[config.mk]
export PLATFORM = ihp-sg13g2
export DESIGN_NAME = uart_reg_responder
export DESIGN_NICKNAME = d
export VERILOG_FILES = /design/src/rtl/uart_reg_responder_pkg.sv /design/src/rtl/uart_reg_responder_tx.sv /design/src/rtl/uart_reg_responder.sv
export SDC_FILE = /design/constraint.sdc
export NUM_CORES = 1
export LEC_CHECK = 0
export BUFFER_PORTS_ARGS = -buffer_cell sg13g2_buf_2
export CAP_MARGIN = 20
export CORE_ASPECT_RATIO = 1.75
export CORE_MARGIN = 22
export CORE_UTILIZATION = 40
export CTS_BUF_LIST = sg13g2_buf_16
export DETAILED_ROUTE_END_ITERATION = 16
export GPL_TIMING_DRIVEN = 0
export MAX_ROUTING_LAYER = Metal4
export PLACE_DENSITY = 0.58
export SYNTH_ARGS = -nofsm -noshare
export SYNTH_HDL_FRONTEND = slang
export SYNTH_SLANG_ARGS = --single-unit
[constraint.sdc]
create_clock -name clk -period 1.4 [get_ports clk]
set_clock_uncertainty 0.05 [all_clocks]
set_input_delay 0.28 -clock clk [delete_from_list [all_inputs] [get_ports clk]]
set_output_delay 0.28 -clock clk [all_outputs]
set_load 0.03 [all_outputs]
[src/rtl/uart_reg_responder_pkg.sv]
// Shared definitions for the UART register responder and its tx handshake:
// state encodings, command field positions, reply defaults and bit timing.
package uart_reg_responder_pkg;

   localparam int DATA_W = 8;

   typedef enum logic [2:0] {
      S_IDLE,
      S_WAIT_DATA,
      S_SEND,
      S_WAIT_HI,
      S_WAIT_LO
   } state_t;

   localparam int WR_BIT  = 7;
   localparam int RSV_MSB = 6;
   localparam int RSV_LSB = 4;

   localparam logic [DATA_W-1:0] ACK_DEFAULT = 8'hA5;
   localparam logic [DATA_W-1:0] NAK_DEFAULT = 8'h5A;

   // Same clocks-per-bit rounding the rx/tx engines use.
   function automatic int unsigned clk_per_bit(input int unsigned clk_freq,
                                               input int unsigned baud);
      return clk_freq / baud;
   endfunction

endpackage

[src/rtl/uart_reg_responder_tx.sv]
// Start/busy handshake toward a UART transmitter: accepts one byte request,
// issues a single tx_start when the line is free and holds tx_data until done.
module uart_tx_handshake
   import uart_reg_responder_pkg::*;
(
   input  logic              clk,
   input  logic              rst,
   input  logic              req,
   input  logic [DATA_W-1:0] req_data,
   input  logic              tx_busy,
   output logic              tx_start,
   output logic [DATA_W-1:0] tx_data,
   output logic              active
);

   state_t state, state_nxt;

   always_ff @(posedge clk) begin
      if (rst) begin
         state   <= S_IDLE;
         tx_data <= '0;
      end else begin
         state <= state_nxt;
         if (req && state == S_IDLE) tx_data <= req_data;
      end
   end

   // tx_start is combinational so a free transmitter starts one cycle after req.
   always_comb begin
      state_nxt = state;
      tx_start  = 1'b0;
      case (state)
         S_IDLE:    if (req) state_nxt = S_SEND;
         S_SEND: begin
            if (!tx_busy) begin
               tx_start  = 1'b1;
               state_nxt = S_WAIT_HI;
            end
         end
         S_WAIT_HI: if (tx_busy) state_nxt = S_WAIT_LO;
         S_WAIT_LO: if (!tx_busy) state_nxt = S_IDLE;
         default:   state_nxt = S_IDLE;
      endcase
   end

   assign active = (state != S_IDLE);

endmodule

[src/rtl/uart_reg_responder.sv]
// Byte-level read/write command responder between UART rx/tx engines and a
// bank of 8 control (driven) and 8 status (input) registers.
module uart_reg_responder
   import uart_reg_responder_pkg::*;
#(
   parameter int unsigned CLK_FREQ      = 100_000_000,
   parameter int unsigned BAUD          = 10_000,
   parameter int unsigned TIMEOUT_BYTES = 4,
   parameter logic [7:0]  ACK_BYTE      = ACK_DEFAULT,
   parameter logic [7:0]  NAK_BYTE      = NAK_DEFAULT,
   parameter logic [63:0] CTRL_RESET    = 64'h0
)
(
   input  logic        clk,
   input  logic        rst,
   input  logic        rx_valid,
   input  logic [7:0]  rx_data,
   input  logic        tx_busy,
   output logic        tx_start,
   output logic [7:0]  tx_data,
   output logic [63:0] ctrl_regs,
   input  logic [63:0] status_in,
   output logic        wr_strobe,
   output logic [2:0]  wr_addr,
   output logic        err_overrun,
   output logic        err_timeout
);

   localparam logic [31:0] TMO_MAX =
      32'(TIMEOUT_BYTES * 10 * clk_per_bit(CLK_FREQ, BAUD) - 1);

   // Only S_IDLE and S_WAIT_DATA live here; reply states live in the handshake.
   state_t      state, state_nxt;
   logic [3:0]  addr;
   logic [31:0] tmo_cnt;
   logic        hs_active, reply_req, do_write, tmo_fire;
   logic [7:0]  reply;
   logic [63:0] rd_bank;

   assign rd_bank = rx_data[3] ? status_in : ctrl_regs;

   always_comb begin
      state_nxt = state;
      reply_req = 1'b0;
      reply     = NAK_BYTE;
      do_write  = 1'b0;
      tmo_fire  = 1'b0;
      case (state)
         S_IDLE: begin
            if (rx_valid && !hs_active) begin
               if (rx_data[RSV_MSB:RSV_LSB] != '0) begin
                  reply_req = 1'b1;
               end else if (!rx_data[WR_BIT]) begin
                  reply_req = 1'b1;
                  reply     = rd_bank[{rx_data[2:0], 3'b000} +: 8];
               end else begin
                  state_nxt = S_WAIT_DATA;
               end
            end
         end
         S_WAIT_DATA: begin
            // A data byte on the expiry cycle takes priority over the timeout.
            if (rx_valid) begin
               reply_req = 1'b1;
               state_nxt = S_IDLE;
               if (!addr[3]) begin
                  do_write = 1'b1;
                  reply    = ACK_BYTE;
               end
            end else if (tmo_cnt == TMO_MAX) begin
               tmo_fire  = 1'b1;
               state_nxt = S_IDLE;
            end
         end
         default: state_nxt = S_IDLE;
      endcase
   end

   always_ff @(posedge clk) begin
      if (rst) begin
         state       <= S_IDLE;
         addr        <= '0;
         tmo_cnt     <= '0;
         ctrl_regs   <= CTRL_RESET;
         wr_strobe   <= 1'b0;
         wr_addr     <= '0;
         err_overrun <= 1'b0;
         err_timeout <= 1'b0;
      end else begin
         state     <= state_nxt;
         wr_strobe <= do_write;
         if (state == S_IDLE && rx_valid) addr <= rx_data[3:0];
         if (state == S_WAIT_DATA) begin
            if (tmo_cnt != TMO_MAX) tmo_cnt <= tmo_cnt + 32'd1;
         end else begin
            tmo_cnt <= '0;
         end
         if (do_write) begin
            ctrl_regs[{addr[2:0], 3'b000} +: 8] <= rx_data;
            wr_addr                             <= addr[2:0];
         end
         if (rx_valid && hs_active) err_overrun <= 1'b1;
         if (tmo_fire) err_timeout <= 1'b1;
      end
   end

   uart_tx_handshake u_tx_hs (
      .clk      (clk),
      .rst      (rst),
      .req      (reply_req),
      .req_data (reply),
      .tx_busy  (tx_busy),
      .tx_start (tx_start),
      .tx_data  (tx_data),
      .active   (hs_active)
   );

endmodule
Yosys cells after proc, flatten, opt, wreduce, memory -nomap -nowiden. Index checks and enable logic that the tools add are counted.

Equality and inequality tests: 14. Reduce and logical (&&, ||, !) cells: 12. Shifts and indexed selects: 3. Add/subtract/negate cells: 2. Bitwise operators: 1. Muxes and demuxes: 32.

Operator list (count): bitwise mux 64 bit (1); two-way mux 64 bit (1); variable shift 8 x 8 -> 64 bit, first input constant (1); indexed part select 64 x 7 -> 8 bit (1); indexed part select 8 x 8 -> 64 bit (1); two-way mux 8 bit (5); adder 32 x 1 -> 32 bit, second input constant (1); == test 32 x 19 -> 1 bit, second input constant (1); inequality test 32 x 19 -> 1 bit, second input constant (1); two-way mux 3 bit (9); one-hot mux 8 bit (2 select lines) (1); two-way mux 1 bit (12); inequality test 2 bit, second input constant (6); one-hot mux 3 bit (4 select lines) (1); negation 6 -> 8 bit (1); AND reduction 4 bit (2); == test 3 x 2 -> 1 bit, second input constant (2); zero test 3 bit (2); one-hot mux 3 bit (2 select lines) (1); nonzero test 3 bit (2); logical AND 1 bit (4); == test 3 x 1 -> 1 bit, second input constant (1); == test 3 bit, second input constant (1); inequality test 3 bit, second input constant (1); 5 further kinds (5).

Bits of input ports: 76. Register bits after elaboration: 120.

Logic depth before layout (Yosys ltp). Gate-level depths: netlist of run 1.

Depth in word-level cells: 7. Gate-level depth with buffers: 8. Depth with buffers taken out: 5.

By module. A second synthesis of run 1 with hierarchy kept.

Cell total of the unflattened synthesis: 713. Area total of the unflattened synthesis: 12159.8 µm².

Modules (own cells, without submodules): uart_reg_responder (cells each 660, sequential area each 5241.8 µm², instances 1, area each 11176.4 µm²); uart_tx_handshake (cells each 53, sequential area each 538.9 µm², instances 1, area each 983.4 µm²).

Worst setup path after synthesis of run 1. No wires, ideal clock.

Path type: input -> register. Start: input rx_data[0]. End: register u_tx_hs.tx_data[1]. Setup slack: 0.095 ns. Buffers on the path: 2. Data arrival time: 1.132 ns. Stages on the path: 6. Data required time: 1.227 ns. Library setup time: 0.123 ns. Cell sequence: buf_1 > buf_2 > mux4_1 > mux2_1 > a221oi_1 > nor3_1.

Word-level cells in the longest chain between the ends: 5.

Ends and longest elaborated chain: start, declared (line uart_reg_responder.sv:17) `input logic [7:0] rx_data,`; indexed part select 64 x 7 -> 8 bit (line uart_reg_responder.sv:55) `reply = rd_bank[{rx_data[2:0], 3'b000} +: 8];`; two-way mux 8 bit (line uart_reg_responder.sv:53) `end else if (!rx_data[WR_BIT]) begin`; two-way mux 8 bit (line uart_reg_responder.sv:51) `if (rx_data[RSV_MSB:RSV_LSB] != '0) begin`; two-way mux 8 bit (line uart_reg_responder.sv:50) `if (rx_valid && !hs_active) begin`; one-hot mux 8 bit (2 select lines) (line uart_reg_responder.sv:48) `case (state)`; end signal, assigned (line uart_reg_responder_tx.sv:24) `if (req && state == S_IDLE) tx_data <= req_data;`; end, declared (line uart_reg_responder_tx.sv:12) `output logic [DATA_W-1:0] tx_data,`.

Every way passes these cells. A chain may end at the register's enable or synchronous reset.

Final worst setup path of run 1.
Start: register state[0]. End: register ctrl_regs[23].

Word-level cells in the longest chain between the ends: 2.

Ends and longest elaborated chain: start, declared (line uart_reg_responder.sv:33) `state_t state, state_nxt;`; start signal, assigned (line uart_reg_responder.sv:90) `state <= state_nxt;`; == test 3 x 1 -> 1 bit (line uart_reg_responder.sv:48); two-way mux 1 bit (line uart_reg_responder.sv:48); end signal, assigned by index (line uart_reg_responder.sv:99) `ctrl_regs[{addr[2:0], 3'b000} +: 8] <= rx_data;`; end, declared (line uart_reg_responder.sv:21) `output logic [63:0] ctrl_regs,`.

Every way passes these cells.

==> results of run 1 <==
==> Yosys cell counts, types with 4 or more instances <==
| cell type | count | share of area (%) |
|---|---|---|
| a21oi_1 | 99 | 7.5 |
| a221oi_1 | 7 | 0.85 |
| a22oi_1 | 5 | 0.45 |
| and2_1 | 11 | 0.83 |
| and4_1 | 4 | 0.49 |
| buf_1 | 21 | 1.3 |
| buf_2 | 14 | 1.1 |
| buf_4 | 6 | 0.73 |
| buf_8 | 13 | 2.6 |
| dfrbpq_1 | 118 | 48 |
| inv_1 | 7 | 0.32 |
| mux2_1 | 13 | 2.0 |
| mux4_1 | 25 | 8.0 |
| nand2_1 | 86 | 5.2 |
| nand2b_1 | 45 | 3.4 |
| nand3_1 | 14 | 1.1 |
| nand4_1 | 11 | 1.0 |
| nor2_1 | 42 | 2.5 |
| nor2_2 | 4 | 0.36 |
| nor2b_1 | 22 | 1.7 |
| nor3_1 | 23 | 1.7 |
| nor3_2 | 4 | 0.55 |
| nor4_1 | 6 | 0.55 |
| o21ai_1 | 40 | 3.0 |
| or3_1 | 4 | 0.42 |
| xor2_1 | 19 | 2.3 |
==> timing repair <==
action	in CTS	in global routing
endpoints found under the setup margin	99	89
resized for setup	45	86
pin swaps	13	42
setup buffers	24	33
==> worst max path at each step <==
stage                    start  slack [ns]                  to
floorplan           rx_data[0]         0.1  u_tx_hs.tx_data[1]
global placement      state[0]       -0.22        ctrl_regs[0]
detailed placement    state[0]       -0.62        ctrl_regs[0]
CTS                   state[0]      -0.006       ctrl_regs[17]
global route          state[0]       -0.08       ctrl_regs[16]
finish                state[0]        0.02       ctrl_regs[23]
==> per-layer routing <==
metal	vias to the layer above	track usage (%)
Metal5	-	-
Metal4	0	0.783
Metal3	257	13.1
Metal2	3019	27.8
Metal1	3243	-
==> area by class of cell <==
class	count	area share, %
Sequential cell	118	32.5
Clock inverter	10	0.305
Timing Repair Buffer	251	14.0
Inverter	7	0.214
Multi-Input combinational cell	496	31.7
Tie cell	118	4.80
Clock buffer	49	12.5
Buffer	54	3.97
==> power by group <==
part,switching (uW),total (uW),internal (uW)
Combinational,320,583,262
Clock,1670,6750,5080
Sequential,13.2,4630,4620
Total,2010,12000,9960
==> per-stage QoR <==
step,setup slack [ns],util (%),hold WS [ns]
floorplan,0.0952,-,0.215
global placement,-0.221,47.8,0.222
detailed placement,-0.621,48.9,0.227
CTS,-0.00602,57.8,0.100
global route,-0.0846,60.2,0.0926
finish,0.0180,60.2,0.117
==> registers in the layout, indices dropped and copies added (netlist names) <==
signal           count
wr_addr              3
state                1
u_tx_hs.state        3
tmo_cnt             32
addr                 4
err_timeout          1
ctrl_regs           64
u_tx_hs.tx_data      8
wr_strobe            1
err_overrun          1
==> cell families (layout without fill, tap and decap cells) <==
group | after synthesis | count (layout)
AO/OA/AOI/OAI | 152 | 152
XOR/XNOR | 21 | 21
other | 1 | 118
buffers and inverters | 62 | 371
flip-flops | 118 | 118
multiplexers | 38 | 38
AND/OR/NAND/NOR | 285 | 285
==> worst max-delay path: cells and delay by family (launching register included) <==
family	cells	cell delay, ns
DFF	1	0.20
AOI/OAI and AO/OA	1	0.05
buffers and inverters	5	0.52
and+or+nand+nor	4	0.43
==> metrics.md, run 1 <==
| Metric | Value |
|---|---|
| Part of the Yosys area used for sequential elements | approximately 48% |
| Drt first-iter violations | a little over 400 |
| Critical path launch point type | flip-flop |
| Max_slew headroom | a little over four fifths |
| Main synth FF type | dfrbpq_1 |
| Endpoints failing hold | 0 |
| WP data arrival | 1.48 ns |
| Metal2 wire length | 19400 um |
| Number of antenna violations at the first check in global routing | 0 |
| Crit path time final | ~1.4 ns |
| Detailed-routed wire length on Metal4 | 2410 um |
| Maximum clock frequency | 724 MHz |
| DIE AREA | around 0.048 mm2 |
| Required time at the worst-slack endpoint | 1.50 ns |
| Chip Height | 273 um |
| Most frequent cells in the layout | buf_2 (174), tiehi (118), dfrbpq_1 (109), buf_1 (86), a21oi_1 (78) |
| Clock latency on the worst-skew pair | approximately 0.29 ns |
| Rows | 60 |
| Failing checks | fanout limit |
| Detailed-route vias per instance | a little under 6 |
| Number of fill cells | 1539 |
| Fraction of the cycle the final worst path needs | between 90% and 100% |
| I/O pin cnt | 155 |
| Number of iterations in the first detailed-routing pass | 4 |
| Highest ir drop seen on vdd | roughly 9.4 mV |
| Max-capacitance violation count | 0 |
| Leakage power figure | ~0.88 uW |
| Pin count of the biggest net entering global routing | 17 |
| Diodes inserted | 0 |
| Number of nets in the layout | 1171 |
| Clock sink count | 118 |
| Initial Util | around two fifths |
| Fraction of final layout cells with drive strength greater than 1 | 30.8% |
| Distinct cell type count after synthesis | 36 |
| Most used cell, CP | buf_2 |
| Cell-by-cell trace of the critical path | buf_8 -> nor2b_2 -> buf_2 -> nand2_2 -> buf_8 -> nor3_2 -> buf_2 -> buf_2 -> nand2b_1 -> a21oi_2 |
| Area share of xor/xnor cells in the synthesized design | 2.55% |
| Global-route wire length before repair | 50500 um |
| FF/Latch Area | 0.00580 mm2 |
| Cell with the largest stage delay on the worst path | dfrbpq_2 |
| CTS Buf Count | 49 |
| Total power consumption of the routed design | 12000 uW |
| Hold buffers post-CTS | 0 |
| Category of the most critical setup path | flip-flop to flip-flop |
| Critical Path Sink Type | flip-flop |
| Synth Register Bits | 118 |
| YS warnings | 1 |
| Worst min-delay path class | input pin to flip-flop |
| Reg2reg end | ctrl_regs[23] |
| Buffer type at the clock tree root | buf_16 |
| Average size of a mapped cell | 17.7 um2 |
| Area after DPL | 0.0145 mm2 |
| Most common cell after layout, fill and taps aside | buf_2 |
| Measured slew at the worst slew-check pin | 0.420 ns |
| Via count of the first global-routing pass | 6284 |
| Placed wire-length estimate after detailed placement | 27600 um |
| Run status | finished with violations |
| GRT Resource Usage Total | 13.8% |
| Post-Place Cells | 988 |
| WL Metal3 | 13500 um |
| Area grow syn2layout | 49.0% |
| Antenna-violating nets left | 0 |
| Number of non-filler instances in the completed layout | approximately 1100 |
| Setup violations, final | 0 |
| Startpoint of the worst hold path | tx_busy |
| Number of tap cells added at floorplan | 0 |
| Reg-to-reg startpoint | state[0] |
| Routability congestion estimate | 0.817 |
| Final wirelength | 35300 um |
| Cells on Worst Hold Path | 3 |
| PD cells | 671 mW/mm2 |
| Netlist area before placement | 0.0120 mm2 |
| Unrepaired setup endpoints after global routing | true |
| I/O Buffers | roughly 150 |
| Die W | 175 um |
| Sum of negative setup slack | 0 ns |
| Post-synthesis compound-gate area fraction | 11.9% |
| Final number of max-transition violations | 0 |
| Dominant combinational cell family by area after synthesis | simple AND/OR/NAND/NOR gates |
| CP Max Fanout | 6 |
| Maximum level of the CTS H-tree | 5 |
| Worst-case register-to-register setup slack | 0.02 ns |
| Gate count of the mapped netlist | 677 |
| Max Root-Sink Buffers | 3 |
| Worst reg-to-reg path cell count | 10 |
| Uppermost layer routed | Metal4 |
| Hold EP | u_tx_hs.state[2] |
| Post-detailed-route wirelength per cell | 32.0 um |
| Via count of the routed design | 6519 |
| Clock tree from TritonCTS | done |
| Area occupied by multi-input gates | 0.00566 mm2 |
| Worst-path clk slew | 0.02 ns |
| Core outline area | 0.0296 mm2 |
| Number of max-fanout violations in the final report | 1 |
| Slowest cell delay on critical path | 0.20 ns |
| Overall overflow remaining after global route | 0 |
| Multiplexer area fraction after synthesis | under 10% |
| Detailed-route DRC error count | 0 |
| Design Area, Final | 0.0178 mm2 |
| Simple-Gate Fraction of Synth Area | approximately a fifth |
(Power assumes the default switching activity.)
==> run 2, diff against run 1 <==
- CELL_PAD_IN_SITES_DETAIL_PLACEMENT: not set -> 1
- CELL_PAD_IN_SITES_GLOBAL_PLACEMENT: not set -> 2
- CORE_UTILIZATION: 40 -> 37
- PLACE_DENSITY: 0.58 -> not set
- PLACE_DENSITY_LB_ADDON: not set -> 0.1
==> run 2 against run 1 <==
The run still ends with fanout limit unresolved. Sequential cell count unchanged. Count of clock-buffer cells in the layout unchanged. Cell count fell by 1.2%. Hold slack gained 0.0069 ns. Worst setup slack better by 0.024 ns.
==> metrics.md, run 2 (same netlist as run 1, synthesis figures left out) <==
| Metric | Value |
|---|---|
| CP Max Fanout | 8 |
| Post-detailed-route wirelength per cell | ~38 um |
| Power share of the combinational group | 5.0% |
| Number of iterations in the first detailed-routing pass | 5 |
| Detailed-route vias per instance | 6.09 |
| Diodes inserted | 0 |
| Rows | 62 |
| Switching power total | approximately 2000 uW |
| Highest ir drop seen on vdd | 14.0 mV |
| Number of non-filler instances in the completed layout | 1090 |
| Reg with most FFs | ctrl_regs |
| DIE AREA | 0.0507 mm2 |
| Pin count of the biggest net entering global routing | 17 |
| Placed wire-length estimate after detailed placement | 33400 um |
| Leakage power figure | between 0.9 and 1 uW |
| Proportion of total power due to net switching | between 10% and 20% |
| Number of tap cells added at floorplan | 0 |
| Antenna-violating nets left | 0 |
| Chip Height | 282 um |
| Endpoints failing hold | 0 |
| Flop pwr share | 38.6% |
| Proportion of power drawn by the clock network | 56.4% |
| Worst min-delay path class | input pin to flip-flop |
| Max-capacitance violation count | 0 |
| GRT Resource Usage Total | between 10 and 15% |
| Maximum clock frequency | 736 MHz |
| Critical path launch point type | flip-flop |
| Slowest cell delay on critical path | 0.22 ns |
| Measured slew at the worst slew-check pin | 0.321 ns |
| Unrepaired setup endpoints after global routing | true |
| I/O Buffers | 146 |
| Overall overflow remaining after global route | 0 |
| I/O pin cnt | 155 |
| Initial Util | 37.6% |
| Core outline area | 0.0318 mm2 |
| Number of nets in the layout | 1158 |
| Die W | 180 um |
| Detailed-routed wire length on Metal4 | 3330 um |
| Required time at the worst-slack endpoint | 1.51 ns |
| Post-Place Cells | 988 |
| Category of the most critical setup path | flip-flop to flip-flop |
| Maximum level of the CTS H-tree | 5 |
| Critical path's top delay family | simple AND/OR/NAND/NOR gates |
| WP data arrival | 1.47 ns |
| Number of max-fanout violations in the final report | 1 |
| Most frequent cells in the layout | buf_2 (184), tiehi (118), dfrbpq_1 (109), a21oi_1 (93), nand2_1 (82) |
| Clock sink count | 118 |
| Final wirelength | 41200 um |
| Registers with the most flip-flops | ctrl_regs x64, tmo_cnt x32, u_tx_hs.tx_data x8 |
| Detailed-route DRC error count | 0 |
| Max_slew headroom | 87.2% |
| Post-Place Setup Slack | -0.617 ns |
| Setup violations, final | 0 |
| Hold buffers post-CTS | 0 |
| Clock latency on the worst-skew pair | roughly 0.29 ns |
| Global-route wire length before repair | 56800 um |
| Cell with the largest stage delay on the worst path | dfrbpq_1 |
| Number of buffers and inverters on the critical path | 1 |
| Run status | finished with violations |
| Cell-by-cell trace of the critical path | nor3_2 -> nand2_1 -> nor2_2 -> buf_2 -> a21o_1 -> nor3_1 |
| Max Root-Sink Buffers | 3 |
| Fraction of final layout cells with drive strength greater than 1 | 28.3% |
| Crit path time final | 1.36 ns |
| Most common cell after layout, fill and taps aside | buf_2 |
| Fraction of the cycle the final worst path needs | 97.0% |
| Area grow syn2layout | 45.5% |
| Failing checks | fanout limit |
| Via count of the routed design | roughly 6600 |
| Metal2 wire length | 23000 um |
| Final number of max-transition violations | 0 |
| Internal power contribution | 9960 uW |
| Via count of the first global-routing pass | 6668 |
| Routability congestion estimate | 0.627 |
| Min setup slack post-route | 0.0419 ns |
| Clock tree from TritonCTS | done |
| Number of antenna violations at the first check in global routing | 0 |
| Max reg flops | 64 |
| PD cells | 689 mW/mm2 |
| WL Metal3 | 15000 um |
| Buffer type at the clock tree root | buf_16 |
| Worst-path clk slew | about 0.020 ns |
| Critical Path Sink Type | flip-flop |
| Drt first-iter violations | slightly below 400 |
| CTS Buf Count | 49 |
## run 2: changes by cell type in the layout (fill, tap and decap cells not counted), moves of 2 or more
| cell | before | now |
|---|---|---|
| buf_1 | 86 | 70 |
| a21oi_1 | 78 | 93 |
| nand2_2 | 25 | 5 |
| buf_4 | 12 | 16 |
| buf_2 | 174 | 184 |
| a21oi_2 | 21 | 6 |
| nand2_1 | 62 | 82 |
| buf_8 | 31 | 22 |
| buf_16 | 51 | 49 |
## run 2: cell type report
| cell class | count | area (um2) |
|---|---|---|
| plain buffers | 54 | 679 |
| clock buffers | 49 | 2220 |
| clock inverters | 10 | 54.4 |
| fillers | 2095 | 14400 |
| inverters | 7 | 38.1 |
| multi-input cells | 496 | 5520 |
| flip-flops and latches | 118 | 5800 |
| tie cells | 118 | 856 |
| repair buffers | 238 | 2250 |
## run 2: metal layers
layer	vias up	GRT usage (%)	share of wire (%)
Metal1	3203	-	-
Metal2	3198	29.1	56
Metal3	242	13.2	36
Metal4	0	2.15	8.1
Metal5	-	-	0
## run 2: power by group through the flow
stage               clock network (uW)  registers [uW]  logic [uW]
global placement                     0            4660         522
finish                            6760            4630         606
CTS                               6790            4630         591
global route                      6960            4630         648
detailed placement                   0            4660         582
floorplan                            0            4680         317
## run 2: final timing paths
kind | from | to | slack, ns | cells after the start
hold reg to reg | err_overrun | err_overrun | 0.23 | 2
setup / recovery | u_tx_hs.state[0] | u_tx_hs.tx_data[1] | 0.04 | 6
hold / removal | tx_busy | u_tx_hs.state[2] | 0.12 | 3
setup reg to reg | u_tx_hs.state[0] | u_tx_hs.tx_data[1] | 0.04 | 6
## run 2: worst reg2reg max path, stage delays in order (launching register included)
cell and delay, ns:
dfrbpq_1 0.22, nor3_2 0.16, nand2_1 0.18, nor2_2 0.16
buf_2 0.18, a21o_1 0.21, nor3_1 0.08
## run 2: repair_timing
| action | 4_1_cts | 5_1_grt |
|---|---|---|
| setup endpoints to repair | 103 | 78 |
| setup buffers | 31 | 15 |
| pin swaps | 16 | 18 |
| resized for setup | 57 | 31 |
## run 2: metrics by stage
stage          total power, uW  instance area, um2  hold slack (ns)  TNS (ns)  utilization [%]
4_1_cts                  12000               17200            0.103         0             53.9
5_1_grt                  12200               17400            0.110    -0.141             54.7
3_3_place_gp              5180               14100            0.224     -4.30             44.4
3_5_place_dp              5240               14500            0.235    -42.16             45.5
6_report                 12000               17400            0.124         0             54.7
2_1_floorplan             4990               12800            0.215         0                -
